$ cat src/rtl/sm_divider_if.sv
// Handshake/data bundle for sm_divider: start with operands in, registered results and status out.
interface sm_divider_if #(
  parameter int WORD_LENGTH = 16
);
  logic                   start;
  logic [WORD_LENGTH-1:0] A;
  logic [WORD_LENGTH-1:0] B;
  logic [WORD_LENGTH-1:0] quotient;
  logic [WORD_LENGTH-1:0] remainder;
  logic                   busy;
  logic                   done;
  logic                   div_zero;

  modport master (
    output start, A, B,
    input  quotient, remainder, busy, done, div_zero
  );

  modport slave (
    input  start, A, B,
    output quotient, remainder, busy, done, div_zero
  );
endinterface

$ cat src/rtl/sm_divider.sv
// Sign-magnitude restoring divider, one quotient bit per cycle (WORD_LENGTH >= 3).
// Define SM_DIV_ZERO_CHECK_EN to short-cut |B|=0 straight to DONE with div_zero set.
module sm_divider #(
  parameter int WORD_LENGTH = 16
) (
  input logic         clk,
  input logic         rst,
  sm_divider_if.slave bus
);
  localparam int M  = WORD_LENGTH - 1;
  localparam int CW = $clog2(WORD_LENGTH);

  localparam logic [1:0] IDLE = 2'd0;
  localparam logic [1:0] CALC = 2'd1;
  localparam logic [1:0] DONE = 2'd2;

  logic [1:0]             state_q, state_d;
  logic [CW-1:0]          cnt_q, cnt_d;
  logic [M-1:0]           a_q, a_d;
  logic [M-1:0]           b_q, b_d;
  logic [M-1:0]           r_q, r_d;
  logic                   sa_q, sa_d;
  logic                   sb_q, sb_d;
  logic [WORD_LENGTH-1:0] quot_q, quot_d;
  logic [WORD_LENGTH-1:0] rem_q, rem_d;
  logic                   done_q, done_d;
  logic [WORD_LENGTH-1:0] diff;
  logic                   ge;
  logic [M-1:0]           rem_mag;
`ifdef SM_DIV_ZERO_CHECK_EN
  logic                   zb_q, zb_d;
  logic                   dz_q, dz_d;
`endif

  // Trial subtract of the shifted partial remainder; the result never exceeds
  // +/-2^M, so its MSB doubles as the borrow (restore) indicator.
  assign diff = {r_q, a_q[M-1]} - {1'b0, b_q};
  assign ge   = ~diff[WORD_LENGTH-1];

  always_comb begin
    state_d = state_q;
    cnt_d   = cnt_q;
    a_d     = a_q;
    b_d     = b_q;
    r_d     = r_q;
    sa_d    = sa_q;
    sb_d    = sb_q;
    quot_d  = quot_q;
    rem_d   = rem_q;
    done_d  = 1'b0;
    rem_mag = r_q;
`ifdef SM_DIV_ZERO_CHECK_EN
    zb_d    = zb_q;
    dz_d    = dz_q;
`endif
    case (state_q)
      IDLE: begin
        if (bus.start) begin
          a_d     = bus.A[M-1:0];
          b_d     = bus.B[M-1:0];
          r_d     = '0;
          cnt_d   = '0;
          sa_d    = bus.A[WORD_LENGTH-1] & (|bus.A[M-1:0]);
          sb_d    = bus.B[WORD_LENGTH-1] & (|bus.B[M-1:0]);
          state_d = CALC;
`ifdef SM_DIV_ZERO_CHECK_EN
          zb_d = ~(|bus.B[M-1:0]);
          if (zb_d) state_d = DONE;
`endif
        end
      end
      CALC: begin
        r_d    = ge ? diff[M-1:0] : {r_q[M-2:0], a_q[M-1]};
        a_d    = a_q << 1;
        a_d[0] = ge;
        cnt_d  = cnt_q + 1'b1;
        if (cnt_q == CW'(M - 1)) state_d = DONE;
      end
      DONE: begin
        state_d = IDLE;
        done_d  = 1'b1;
        quot_d  = {(sa_q ^ sb_q) & (|a_q), a_q};
`ifdef SM_DIV_ZERO_CHECK_EN
        dz_d = zb_q;
        if (zb_q) begin
          quot_d  = {1'b0, {M{1'b1}}};
          rem_mag = a_q;
        end
`endif
        rem_d = {sa_q & (|rem_mag), rem_mag};
      end
      default: state_d = IDLE;
    endcase
  end

  always_ff @(posedge clk) begin
    if (rst) begin
      state_q <= IDLE;
      cnt_q   <= '0;
      a_q     <= '0;
      b_q     <= '0;
      r_q     <= '0;
      sa_q    <= 1'b0;
      sb_q    <= 1'b0;
      quot_q  <= '0;
      rem_q   <= '0;
      done_q  <= 1'b0;
`ifdef SM_DIV_ZERO_CHECK_EN
      zb_q    <= 1'b0;
      dz_q    <= 1'b0;
`endif
    end else begin
      state_q <= state_d;
      cnt_q   <= cnt_d;
      a_q     <= a_d;
      b_q     <= b_d;
      r_q     <= r_d;
      sa_q    <= sa_d;
      sb_q    <= sb_d;
      quot_q  <= quot_d;
      rem_q   <= rem_d;
      done_q  <= done_d;
`ifdef SM_DIV_ZERO_CHECK_EN
      zb_q    <= zb_d;
      dz_q    <= dz_d;
`endif
    end
  end

  assign bus.quotient  = quot_q;
  assign bus.remainder = rem_q;
  assign bus.busy      = (state_q != IDLE);
  assign bus.done      = done_q;
`ifdef SM_DIV_ZERO_CHECK_EN
  assign bus.div_zero  = dz_q;
`else
  assign bus.div_zero  = 1'b0;
`endif
endmodule
$ cat src/flat_wrapper.sv
// flat-port wrapper written by rule: the top's interface ports become plain ports
module sm_divider_flat 
#(
  parameter int WORD_LENGTH = 16
)
  (clk, rst, bus_start, bus_A, bus_B, bus_quotient, bus_remainder, bus_busy, bus_done, bus_div_zero);
  sm_divider_if #(.WORD_LENGTH(WORD_LENGTH)) bus_i ();
  input logic clk;
  input logic rst;
  input wire logic [$bits(bus_i.start)-1:0] bus_start;
  input wire logic [$bits(bus_i.A)-1:0] bus_A;
  input wire logic [$bits(bus_i.B)-1:0] bus_B;
  output wire logic [$bits(bus_i.quotient)-1:0] bus_quotient;
  output wire logic [$bits(bus_i.remainder)-1:0] bus_remainder;
  output wire logic [$bits(bus_i.busy)-1:0] bus_busy;
  output wire logic [$bits(bus_i.done)-1:0] bus_done;
  output wire logic [$bits(bus_i.div_zero)-1:0] bus_div_zero;
  assign bus_i.start = bus_start;
  assign bus_i.A = bus_A;
  assign bus_i.B = bus_B;
  assign bus_quotient = bus_i.quotient;
  assign bus_remainder = bus_i.remainder;
  assign bus_busy = bus_i.busy;
  assign bus_done = bus_i.done;
  assign bus_div_zero = bus_i.div_zero;
  sm_divider #(.WORD_LENGTH(WORD_LENGTH)) u_core (.clk(clk), .rst(rst), .bus(bus_i));
endmodule
$ cat config.mk
export PLATFORM = asap7
export DESIGN_NAME = sm_divider_flat
export DESIGN_NICKNAME = d
export VERILOG_FILES = /design/src/rtl/sm_divider_if.sv /design/src/rtl/sm_divider.sv /design/src/flat_wrapper.sv
export SDC_FILE = /design/constraint.sdc
export NUM_CORES = 1
export LEC_CHECK = 0
export ABC_CLOCK_PERIOD_IN_PS = 377
export CORE_ASPECT_RATIO = 1.1
export CORE_MARGIN = 1
export CORE_UTILIZATION = 67
export CORNER = BC
export CTS_CLUSTER_DIAMETER = 15
export DETAILED_ROUTE_END_ITERATION = 8
export DONT_BUFFER_PORTS = 1
export PLACE_DENSITY = 0.95
export REMOVE_ABC_BUFFERS = 1
export SYNTH_ARGS = -nofsm -noshare
export SYNTH_HDL_FRONTEND = slang
export SYNTH_SLANG_ARGS = --single-unit
$ cat constraint.sdc
# times in ps, capacitances in fF
create_clock -name clk -period 377 [get_ports clk]
set_input_delay 18.85 -clock clk [delete_from_list [all_inputs] [get_ports clk]]
set_output_delay 18.85 -clock clk [all_outputs]
set_load 10 [all_outputs]
==> impl_results.md, run 1 <==
- Number of I/O port buffers: 0
- Clock period minus worst slack: 295 ps
- Mapped Avg Cell Area: 0.131 um^2
- Startpoint class of the critical path: register
- Area growth syn-to-layout: 8.60%
- Floorplan row count: 39
- Simple-Gate Fraction of Synth Area: 0.204
- Category of cells accounting for the largest share of critical-path delay: buffers and inverters
- Hold Crit Depth: 3
- Top library cells by usage in the layout, fill and taps aside: DFFHQNx1_ASAP7_75t_R, BUFx2_ASAP7_75t_R, OA211x2_ASAP7_75t_R
- Clock buffers created by TritonCTS: 9
- Nets: 622
- Via count of the first global-routing pass: 5084
- Skew-Pair Late Insertion Delay: 51 ps
- Cells resized by post-CTS repair: 0
- Data arrival time of the critical path: 337 ps
- Worst clock skew: 4.93 ps
- Post-detailed-route DRC marker count: 0
- TritonCTS clock tree: built
- I/O pin count: 70
- Global-route total usage across every layer: 0.132
- Final TNS setup: 0 ps
- Global-route wire length before repair: 2530 um
- Wire length on M2: 487 um
- Share of flip-flops with an asynchronous set or reset: 0
- Syn. warnings: 1
- Number of fill cells: 419
- Routed wire length: 1660 um
- Die outline width: 11.8 um
- Ordered list of cells on the worst path: INVx1, NAND2x1, BUFx3, NAND2x1, BUFx2, OA211x2, AOI211x1, BUFx2
- Post-synthesis instance area: 70.5 um^2
- Adder and majority gate portion of the synthesized area: 0.00847
- Number of cell instances on the worst register-to-register path: 8
- Max-slew violation total from the final report: 0
- Number of failing hold endpoints at the final stage: 0
- Gate power share: 0.264
- Slew at the pin with the worst max-slew slack: 142 ps
- Pin count of the biggest net entering global routing: 43
- Endpoint, Worst Hold: u_core.sb_q
- Detailed Place HPWL: 1050 um
- Final antenna-violating net count: 0
- Main combinational cell family by area after synthesis: compound AO/OA/AOI/OAI gates
- Die Height: 12.8 um
- Clk pwr share: 0.240
- Required time at the endpoint of the critical path: 420 ps
- Final critical-path share of the clock period: 0.782
- Number of library cell types mapped by synthesis: 41
- WL/cell: 2.48 um
- Largest stage delay on the critical path: 72 ps
- Proportion of synthesized chip area in sequential cells: 0.356
- Area fraction of the dominant cell type after synthesis: 0.356
- Worst vdd ir: 3840 uV
- Largest cells by area after synthesis: DFFHQNx1_ASAP7_75t_R, OA211x2_ASAP7_75t_R, NAND2x1_ASAP7_75t_R
- Yosys top cell by area: DFFHQNx1_ASAP7_75t_R
- RSZ-0062 raised after global routing: false
- Buffers & Inverters on Critical Path: 4
- CTS H-tree depth: 3
- Setup slack, reg-to-reg: 82 ps
- Clock Pin Slew Worst Setup and Hold Paths: 32 ps
- Area enclosed by the die boundary: 150 um^2
- TritonCTS Sinks: 86
- Share of the synthesized area in compound gates (AO/OA/AOI/OAI): 0.279
- CP endpoint kind: register
- M4 WL post-DR: 251 um
- Post-synth top flop: DFFHQNx1_ASAP7_75t_R
- Total overflow reported by the global router: 0
- Area share of xor/xnor cells in the synthesized design: 0.0670
- Buffer levels on the longest clock path: 2
- Max-slew headroom at the worst pin: 0.557
- Maximum fanout along the worst path: 28
- Commonest non-fill, non-tap cell in the layout: DFFHQNx1_ASAP7_75t_R
- Core Region: 102 um^2
- Switching Fraction: 0.312
- Number of post-CTS setup repair buffers: 0
- Count of max-cap constraint violations: 0
- Count of mapped cells out of synthesis: 539
- Slowest stage cell, crit path: DFFHQNx1_ASAP7_75t_R
- Diode count: 0
- Starting density of the core: 0.689
- Static Leak: 49.3 nW
- M3 wire len: 837 um
- Vias: 5681
- Vias per cell: 8.49
- Overall power consumption: 0.000772 W
- 1st-iter DRT viols: 195
- CTS root buffer: BUFx2_ASAP7_75t_R
- Upper clock frequency limit: 3390 MHz
- Portion of total power attributed to sequential cells: 0.496
- Critical register-to-register path startpoint: u_core.state_q[0]
- Internal: 0.000530 W
- Final Setup Violations: 0
- Switching component of the power: 0.000241 W
- Hold Startpoint: bus_B[15]
- GPL Wtd Cong: 0.632
- Fraction of layout instances using a drive strength above 1: 0.389
- Status: completed
- Type of the worst setup path: reg -> reg
- Capture instance of the worst register-to-register path: u_core.a_q[10]
- Pwr per Cell Area: 10100 nW/um^2
- Tightest Hold Check Type: in -> reg
- Register bit count reported by yosys: 86
- Number of hold buffers added after cts: 66
- Number of detailed-routing iterations run before antenna repair: 4
==> final cells by class <==
cell class              instances  area, um^2  share of cell area
clock inverters                 3       0.219             0.00285
tie cells                       1      0.0437            0.000571
flip-flops and latches         86        25.1               0.327
repair buffers                 74        5.47              0.0714
well taps                      78        2.27              0.0297
inverters                      69        3.05              0.0398
multi-input cells             345        39.4               0.514
clock buffers                  13        1.11              0.0145
==> flip-flops by register name, indices dropped and copies added (netlist names) <==
register and cells:
u_core.cnt_q 4, u_core.state_q 2, u_core.bus.remainder 16, u_core.r_q 15
u_core.bus.done 1, u_core.bus.quotient 16, u_core.sb_q 1, u_core.b_q 15
u_core.a_q 15, u_core.sa_q 1
==> worst register-to-register path: stages, from the launching register on <==
cell	delay, ps
DFFHQNx1_ASAP7_75t_R	72
INVx1_ASAP7_75t_R	55
NAND2x1_ASAP7_75t_R	32
BUFx3_ASAP7_75t_R	37
NAND2x1_ASAP7_75t_R	22
BUFx2_ASAP7_75t_R	16
OA211x2_ASAP7_75t_R	25
AOI211x1_ASAP7_75t_R	11
BUFx2_ASAP7_75t_R	17
==> worst max-delay path by stage <==
| stage | depth (start not counted) | to | slack, ps | startpoint |
|---|---|---|---|---|
| floorplan | 6 | u_core.cnt_q[3] | 97 | u_core.state_q[0] |
| global placement | 8 | u_core.r_q[12] | 105 | u_core.r_q[3] |
| detailed placement | 8 | u_core.r_q[12] | 101 | u_core.r_q[3] |
| CTS | 8 | u_core.r_q[12] | 97 | u_core.r_q[3] |
| global route | 8 | u_core.a_q[10] | 81 | u_core.state_q[0] |
| finish | 8 | u_core.a_q[10] | 82 | u_core.state_q[0] |
==> cells by family after synthesis <==
group / Yosys count
xor+xnor: 29
fa+ha+maj: 4
buf+inv: 107
flops: 86
simple gates: 155
other cells: 1
compound gates: 157
==> metrics by stage <==
step / util / hold slack, ps / instances / area, um^2 / setup WS (ps)
3_3_place_gp: 0.686 / 16.3 / 584 / 70.2 / 105
3_5_place_dp: 0.686 / 16.6 / 584 / 70.2 / 101
2_1_floorplan: - / 13.6 / 501 / 67.5 / 96.5
6_report: 0.748 / 2.94 / 669 / 76.6 / 82.2
4_1_cts: 0.746 / 0.226 / 666 / 76.4 / 96.9
5_1_grt: 0.748 / 0.672 / 669 / 76.6 / 81.0
==> synthesized netlist by cell type, types with 6 or more instances <==
library cell	count
AND3x1_ASAP7_75t_R	9
BUFx2_ASAP7_75t_R	32
OA211x2_ASAP7_75t_R	73
OR4x1_ASAP7_75t_R	7
AND2x2_ASAP7_75t_R	20
OR5x1_ASAP7_75t_R	6
AND4x1_ASAP7_75t_R	6
OA21x2_ASAP7_75t_R	7
DFFHQNx1_ASAP7_75t_R	86
AO22x1_ASAP7_75t_R	6
NAND2x1_ASAP7_75t_R	54
XNOR2x2_ASAP7_75t_R	20
AO32x1_ASAP7_75t_R	9
INVx1_ASAP7_75t_R	67
AO21x1_ASAP7_75t_R	20
OAI22x1_ASAP7_75t_R	6
AOI211x1_ASAP7_75t_R	18
OR3x1_ASAP7_75t_R	36
==> metal layers <==
| layer | vias to the layer above | part of all wire | GRT usage |
|---|---|---|---|
| M6 | 0 | 0 | 0 |
| M4 | 116 | 0.15 | 0.0409 |
| M5 | 0 | 0.049 | 0.0460 |
| M2 | 2934 | 0.29 | 0.279 |
| M7 | - | 0 | 0 |
| M3 | 627 | 0.51 | 0.277 |
| M1 | 2004 | - | - |
==> power by group through the flow <==
stage          logic (W)  clock network (W)  registers (W)
2_1_floorplan   0.000159                  0       0.000392
3_3_place_gp    0.000173                  0       0.000395
3_5_place_dp    0.000175                  0       0.000395
4_1_cts         0.000197           0.000182       0.000382
5_1_grt         0.000208           0.000193       0.000384
6_report        0.000204           0.000185       0.000383
No activity file was read; power rests on OpenSTA's default activity.
==> run 2: changes to the inputs <==
Settings changed: ABC_AREA set to 1, ABC_CLOCK_PERIOD_IN_PS 377 to 260, CORE_UTILIZATION 67 to 58, PLACE_DENSITY 0.95 to 0.88.
Clock period 377 ps to 260 ps, I/O delays scaled along.
==> run 2 against run 1 <==
  * Worst hold slack got worse by 0.60 ps
  * Cell area increased by 16%
  * First-iteration DRC count decreased by 57%
  * Clock skew decreased by 1.3 ps
  * Via count increased by 2.8%
  * Combinational power increased to 7.7 times the previous value
  * Critical path depth increased by 2
  * Sequential power increased by 72%
  * Total power increased to 3.4 times the previous value
  * Critical path type unchanged
  * Highest routed layer unchanged
==> impl_results.md, run 2 <==
- Tightest Hold Check Type: in -> reg
- Area enclosed by the die boundary: 184 um^2 (+22%)
- Post-detailed-route DRC marker count: 0 (unchanged)
- Final setup margin: 13.9 ps (-68.3 ps)
- CTS H-tree depth: 3 (unchanged)
- Most common library cells after synthesis: INVx1_ASAP7_75t_R, OA21x2_ASAP7_75t_R, DFFHQNx1_ASAP7_75t_R, NAND2x1_ASAP7_75t_R, AO21x1_ASAP7_75t_R
- Upper clock frequency limit: 4060 MHz (+20%)
- Total overflow reported by the global router: 0 (unchanged)
- Gate power share: 0.600 (+0.336)
- Status: completed
- Slowest stage cell, crit path: DFFHQNx1_ASAP7_75t_R
- Hold Startpoint: bus_B[2]
- Worst clock skew: 3.66 ps (-1.27 ps)
- Ordered list of cells on the worst path: XNOR2x2, NAND2x1, NOR2x1, NAND2x1, AOI21x1, OAI21x1, NAND2x2, BUFx3, AO21x1, OAI21x1
- 1st-iter DRT viols: 84 (-57%)
- Most frequent cell after synthesis: INVx1_ASAP7_75t_R
- Global-route wire length before repair: 2640 um (+4.6%)
- Skew-Pair Late Insertion Delay: 49 ps (about the same)
- Mapped Avg Cell Area: 0.122 um^2 (-6.9%)
- Clk pwr share: 0.149 (-0.091)
- Clock buffers created by TritonCTS: 9 (unchanged)
- Routed wire length: 1670 um (+0.66%)
- Core Region: 130 um^2 (+27%)
- WL/cell: 2.00 um (-19%)
- Post-synth top flop: DFFHQNx1_ASAP7_75t_R
- Final Setup Violations: 0 (unchanged)
- Static Leak: 60.1 nW (+22%)
- TritonCTS clock tree: built
- Syn. warnings: 1 (unchanged)
- Buffers & Inverters on Critical Path: 1 (-3)
- Number of failing hold endpoints at the final stage: 0 (unchanged)
- Max-slew headroom at the worst pin: 0.619 (+0.0615)
- Startpoint class of the critical path: register
- Pin count of the biggest net entering global routing: 33 (-23%)
- Area growth syn-to-layout: 14.7%
- Area fraction of the dominant cell type after synthesis: 0.323 (-0.0323)
- Register bit count reported by yosys: 86 (unchanged)
- Largest stage delay on the critical path: 53 ps (-19 ps)
- Fraction of layout instances using a drive strength above 1: 0.419 (+0.0302)
- Count of mapped cells out of synthesis: 637 (+18%)
- Clock period minus worst slack: 246 ps (-48.7 ps)
- Number of I/O port buffers: 0 (unchanged)
- Proportion of synthesized chip area in sequential cells: 0.323 (-0.0323)
- Clock Pin Slew Worst Setup and Hold Paths: 22 ps (-10 ps)
- Slew at the pin with the worst max-slew slack: 122 ps (-19.7 ps)
- Maximum fanout along the worst path: 9 (-68%)
- Floorplan row count: 44 (+13%)
- CP endpoint kind: register
- Data arrival time of the critical path: 287 ps (-51 ps)
- Commonest non-fill, non-tap cell in the layout: BUFx2_ASAP7_75t_R
- Switching Fraction: 0.444 (+0.132)
- Share of flip-flops with an asynchronous set or reset: 0 (unchanged)
- Die Height: 14.1 um (+11%)
- Vias: 5839 (+2.8%)
- Global-route total usage across every layer: 0.114 (-0.0181)
- Starting density of the core: 0.596 (-0.0935)
- GPL Wtd Cong: 0.571 (-9.7%)
- Largest cells by area after synthesis: DFFHQNx1_ASAP7_75t_R, OA21x2_ASAP7_75t_R, NAND2x1_ASAP7_75t_R
- Die outline width: 13.0 um (+11%)
- RSZ-0062 raised after global routing: false
- Number of detailed-routing iterations run before antenna repair: 4 (unchanged)
- Critical register-to-register path startpoint: u_core.r_q[8]
- Non-filler cells, final: 832 (+24%)
- Detailed Place HPWL: 1190 um (+14%)
- Count of max-cap constraint violations: 0 (unchanged)
- Switching component of the power: 0.00117 W (+380%)
- Required time at the endpoint of the critical path: 300 ps (-119 ps)
- Nets: 775 (+25%)
- Top library cells by usage in the layout, fill and taps aside: BUFx2_ASAP7_75t_R, INVx1_ASAP7_75t_R, OA21x2_ASAP7_75t_R
- Post-synthesis instance area: 77.6 um^2 (+10%)
- Final critical-path share of the clock period: 0.947 (+0.165)
- Cells after DPL: 714 (+22%)
- Number of fill cells: 621 (+48%)
- Via count of the first global-routing pass: 5571 (+9.6%)
- Type of the worst setup path: reg -> reg
- Internal: 0.00146 W (+170%)
- Vias per cell: 7.02 (-17%)
- WHS: 2.34 ps (-0.601 ps)
- Number of post-CTS setup repair buffers: 0 (unchanged)
- Worst vdd ir: 14900 uV (+290%)
- I/O pin count: 70 (unchanged)
- Cells resized by post-CTS repair: 0 (unchanged)
- Yosys top cell by area: DFFHQNx1_ASAP7_75t_R
- TritonCTS Sinks: 86 (unchanged)
- CTS root buffer: BUFx4_ASAP7_75t_R
- Portion of total power attributed to sequential cells: 0.252 (-0.244)
- Final antenna-violating net count: 0 (unchanged)
- Max-slew violation total from the final report: 0 (unchanged)
- Category of cells accounting for the largest share of critical-path delay: compound AO/OA/AOI/OAI gates
- Number of library cell types mapped by synthesis: 36 (-12%)
- Buffer levels on the longest clock path: 2 (unchanged)
- Diode count: 0 (unchanged)
- Worst setup path startpoint: u_core.r_q[8]
- Pwr per Cell Area: 29500 nW/um^2 (+190%)
- Worst setup slack before clock tree synthesis: 15.2 ps (-85.7 ps)
## run 2: changes by cell type after synthesis, moves of 9 or more
cell / change
AND2x2_ASAP7_75t_R: -13
AO21x1_ASAP7_75t_R: +30
AOI211x1_ASAP7_75t_R: -18
AOI21x1_ASAP7_75t_R: +28
BUFx2_ASAP7_75t_R: -9
INVx1_ASAP7_75t_R: +30
NOR2x1_ASAP7_75t_R: +37
NOR2x2_ASAP7_75t_R: +10
OA211x2_ASAP7_75t_R: -57
OA21x2_ASAP7_75t_R: +82
OAI21x1_ASAP7_75t_R: +34
OR3x1_ASAP7_75t_R: -36
XOR2x2_ASAP7_75t_R: +20
## run 2: power groups by stage
stage	sequential, W	clock [W]	combinational [W]
3_3_place_gp	0.000677	0	0.00150
2_1_floorplan	0.000678	0	0.00133
6_report	0.000660	0.000390	0.00157
5_1_grt	0.000663	0.000407	0.00163
3_5_place_dp	0.000679	0	0.00151
4_1_cts	0.000660	0.000390	0.00157
## run 2: kinds of logic after synthesis
group,count (synthesis),share of synthesized area
other cells,1,0.000564
flops,86,0.323
simple gates,147,0.187
buf+inv,134,0.0962
fa+ha+maj,2,0.00432
xor+xnor,39,0.0810
compound gates,228,0.307
## run 2: cell type report
cell class / count / area, um^2 / share of cell area
inverter: 101 / 4.48 / 0.0503
clock inverter: 2 / 0.394 / 0.00442
sequential: 86 / 25.1 / 0.282
clock buffer: 14 / 2.01 / 0.0226
timing repair buffer: 124 / 9.42 / 0.106
tie: 1 / 0.0437 / 0.000492
multi-input combinational: 416 / 45.0 / 0.506
tap: 88 / 2.57 / 0.0288
## run 2: timing repair
action,CTS,global route
hold buffers,101,1
endpoints found under the setup margin,0,0
endpoints found under the hold margin,40,1
## run 2: worst register-to-register path, stage by stage (launching register included)
cell                  delay (ps)
DFFHQNx1_ASAP7_75t_R          53
XNOR2x2_ASAP7_75t_R           36
NAND2x1_ASAP7_75t_R           19
NOR2x1_ASAP7_75t_R            19
NAND2x1_ASAP7_75t_R           13
AOI21x1_ASAP7_75t_R           12
OAI21x1_ASAP7_75t_R           18
NAND2x2_ASAP7_75t_R            9
BUFx3_ASAP7_75t_R             25
AO21x1_ASAP7_75t_R            24
OAI21x1_ASAP7_75t_R            9
## run 2: worst paths after layout
path	endpoint	slack (ps)	cells after the start
worst max-delay path	u_core.r_q[7]	14	10
worst min-delay path	u_core.b_q[2]	2	4
worst max register to register	u_core.r_q[7]	14	10
worst min register to register	u_core.bus.remainder[15]	47	2
## run 2: per-layer routing
| layer | vias up | track usage | routed length [um] |
|---|---|---|---|
| M1 | 2274 | - | - |
| M2 | 3129 | 0.240 | 544 |
| M3 | 378 | 0.245 | 847 |
| M4 | 58 | 0.0305 | 224 |
| M5 | 0 | 0.0336 | 51 |
| M6 | 0 | 0 | 0 |
| M7 | - | 0 | 0 |
## run 2: per-stage QoR
step	util	instance area [um^2]	power (W)	setup TNS [ps]
floorplan	-	74.6	0.00201	-219
global placement	0.608	79.1	0.00217	0
detailed placement	0.608	79.1	0.00219	0
CTS	0.683	88.9	0.00262	0
global route	0.683	89.0	0.00270	0
finish	0.683	89.0	0.00262	0
==> run 3: changes to the inputs <==
==> constraint.sdc (replaced) <==
# times in ps, capacitances in fF
create_clock -name clk -period 260 [get_ports clk]
set_input_delay 26 -clock clk [delete_from_list [all_inputs] [get_ports clk]]
set_output_delay 26 -clock clk [all_outputs]
set_load 10 [all_outputs]
==> run 3 against run 2 <==
  * Count of clock-buffer cells in the layout did not move
  * First-iteration DRC count is 18% higher
  * Die area unchanged
  * Non-clock buffer count fell by 34
  * Maximum frequency rose by 0.30%
  * Critical path type unchanged
  * Critical endpoint is now u_core.r_q[14]
==> impl_results.md, run 3 (same netlist as run 2, synthesis figures left out) <==
- Largest stage delay on the critical path: 59 ps (+6 ps)
- Count of max-cap constraint violations: 0 (unchanged)
- Global-route total usage across every layer: 0.110 (-0.00364)
- Via count of the first global-routing pass: 5316 (-4.6%)
- Cells resized by post-CTS repair: 0 (unchanged)
- Number of post-CTS setup repair buffers: 0 (unchanged)
- Category of cells accounting for the largest share of critical-path delay: compound AO/OA/AOI/OAI gates
- Commonest non-fill, non-tap cell in the layout: INVx1_ASAP7_75t_R
- TritonCTS clock tree: built
- Die outline width: 13.0 um (unchanged)
- Number of hold buffers added after cts: 59 (-42%)
- Vias: 5630 (-3.6%)
- Gate power share: 0.597 (-0.003)
- Max-slew headroom at the worst pin: 0.616 (-0.00296)
- Worst clock skew: 3.50 ps (-0.155 ps)
- Overall power consumption: 0.00260 W (-0.86%)
- Floorplan row count: 44 (unchanged)
- Tightest Hold Check Type: in -> reg
- Clock period minus worst slack: 245 ps (-0.739 ps)
- Startpoint class of the critical path: register
- Buffers & Inverters on Critical Path: 3 (+2)
- Skew-Pair Late Insertion Delay: 49 ps (about the same)
- Pin count of the biggest net entering global routing: 33 (unchanged)
- Multi-input combinational cell area: 45.0 um^2 (unchanged)
- Data arrival time of the critical path: 285 ps (about the same)
- Diode count: 0 (unchanged)
- Cells after DPL: 714 (unchanged)
- Number of I/O port buffers: 0 (unchanged)
- Slowest stage cell, crit path: DFFHQNx1_ASAP7_75t_R
- Area enclosed by the die boundary: 184 um^2 (unchanged)
- Fraction of layout instances using a drive strength above 1: 0.392 (-0.0278)
- GPL Wtd Cong: 0.571 (unchanged)
- Status: completed
- I/O pin count: 70 (unchanged)
- Sequential cell area: 25.1 um^2 (unchanged)
- Static Leak: 58.5 nW (-2.6%)
- Clock Pin Slew Worst Setup and Hold Paths: 19 ps (-2 ps)
- TritonCTS Sinks: 86 (unchanged)
- WL/cell: 2.02 um (+0.82%)
- Internal: 0.00144 W (-1.0%)
- Clk pwr share: 0.149 (about the same)
- Cell area after layout: 86.5 um^2 (-2.8%)
- Final TNS setup: 0 ps (unchanged)
- Type of the worst setup path: reg -> reg
- 1st-iter DRT viols: 99 (+18%)
- Slew at the pin with the worst max-slew slack: 123 ps (+0.946 ps)
- Pwr per Cell Area: 30100 nW/um^2 (+2.0%)
- Final critical-path share of the clock period: 0.944 (-0.00284)
- WHS: 3.22 ps (+0.882 ps)
- Number of detailed-routing iterations run before antenna repair: 2 (-2)
- Upper clock frequency limit: 4080 MHz (+0.30%)
- Worst vdd ir: 14700 uV (-1.3%)
- M4 WL post-DR: 213 um (-4.9%)
- Switching Fraction: 0.445 (+0.00101)
- Portion of total power attributed to sequential cells: 0.254 (+0.002)
- Maximum fanout along the worst path: 11 (+2)
- Max-slew violation total from the final report: 0 (unchanged)
- Switching component of the power: 0.00116 W (-0.64%)
- Non-filler cells, final: 798 (-4.1%)
- Wire length on M2: 539 um (-0.92%)
- Final antenna-violating net count: 0 (unchanged)
- Number of failing hold endpoints at the final stage: 0 (unchanged)
- Required time at the endpoint of the critical path: 300 ps (about the same)
- Post-detailed-route DRC marker count: 0 (unchanged)
- CTS H-tree depth: 3 (unchanged)
- Final Setup Violations: 0 (unchanged)
- Die Height: 14.1 um (unchanged)
- Total overflow reported by the global router: 0 (unchanged)
- Global-route wire length before repair: 2550 um (-3.5%)
- Number of fill cells: 641 (+3.2%)
- CTS root buffer: BUFx4_ASAP7_75t_R
- Starting density of the core: 0.596 (unchanged)
- Detailed Place HPWL: 1190 um (unchanged)
- CP endpoint kind: register
- Area growth syn-to-layout: 11.5%
- Clock buffers created by TritonCTS: 9 (unchanged)
- Ordered list of cells on the worst path: INVx2, NOR2x1, AOI21x1, INVx2, OAI21x1, OAI21x1, NAND3x1, NAND2x1, BUFx3, NAND2x1, NOR2x1, OAI21x1
- Top library cells by usage in the layout, fill and taps aside: INVx1_ASAP7_75t_R, OA21x2_ASAP7_75t_R, DFFHQNx1_ASAP7_75t_R
- Nets: 741 (-4.4%)
- Vias per cell: 7.06 (+0.53%)
- Core Region: 130 um^2 (unchanged)
- Most frequent cell on the critical path: OAI21x1_ASAP7_75t_R
- Routed wire length: 1610 um (-3.3%)
- M3 wire len: 819 um (-3.3%)
- RSZ-0062 raised after global routing: false
- Buffer levels on the longest clock path: 2 (unchanged)
- Cell area after placement: 79.1 um^2 (unchanged)
-- run 3: changes by cell type in the layout (fill, tap and decap cells not counted), sizes merged --
cell	previous run	this run
BUF	138	104
-- run 3: stage by stage --
| stage | setup slack (ps) | util |
|---|---|---|
| 2_1_floorplan | -14.6 | - |
| 3_3_place_gp | 21.9 | 0.608 |
| 3_5_place_dp | 15.2 | 0.608 |
| 4_1_cts | 15.5 | 0.659 |
| 5_1_grt | 6.63 | 0.664 |
| 6_report | 14.6 | 0.664 |
-- run 3: final timing paths --
path                            startpoint  slack, ps                  endpoint  depth (start not counted)
setup / recovery             u_core.r_q[3]         15            u_core.r_q[14]                         12
hold / removal                    bus_B[2]          3             u_core.b_q[2]                          3
setup reg to reg             u_core.r_q[3]         15            u_core.r_q[14]                         12
hold reg to reg   u_core.bus.remainder[15]         46  u_core.bus.remainder[15]                          2
-- run 3: layout make-up --
class | instances | area share
tie cells | 1 | 0.000506
inverters | 101 | 0.0517
well taps | 88 | 0.0297
repair buffers | 90 | 0.0802
multi-input cells | 416 | 0.520
clock inverters | 2 | 0.00455
flip-flops and latches | 86 | 0.290
clock buffers | 14 | 0.0233
-- run 3: worst reg2reg max path: cells and delay by family, from the launching register on --
family,cells,stage delay [ps]
simple gates,5,64
compound gates,4,63
flops,1,59
buf+inv,3,52
-- run 3: routing by layer --
metal | part of all wire | global-route usage | up-vias
M4 | 0.13 | 0.0307 | 37
M6 | 0 | 0 | 0
M3 | 0.51 | 0.235 | 348
M2 | 0.33 | 0.237 | 3039
M5 | 0.025 | 0.0302 | 0
M7 | 0 | 0 | -
M1 | - | - | 2206
-- run 3: power groups by stage --
stage               registers (W)  logic, W  clock network [W]
finish                   0.000661   0.00155           0.000389
global route             0.000663   0.00161           0.000408
CTS                      0.000660   0.00154           0.000390
detailed placement       0.000679   0.00151                  0
global placement         0.000677   0.00150                  0
floorplan                0.000678   0.00133                  0
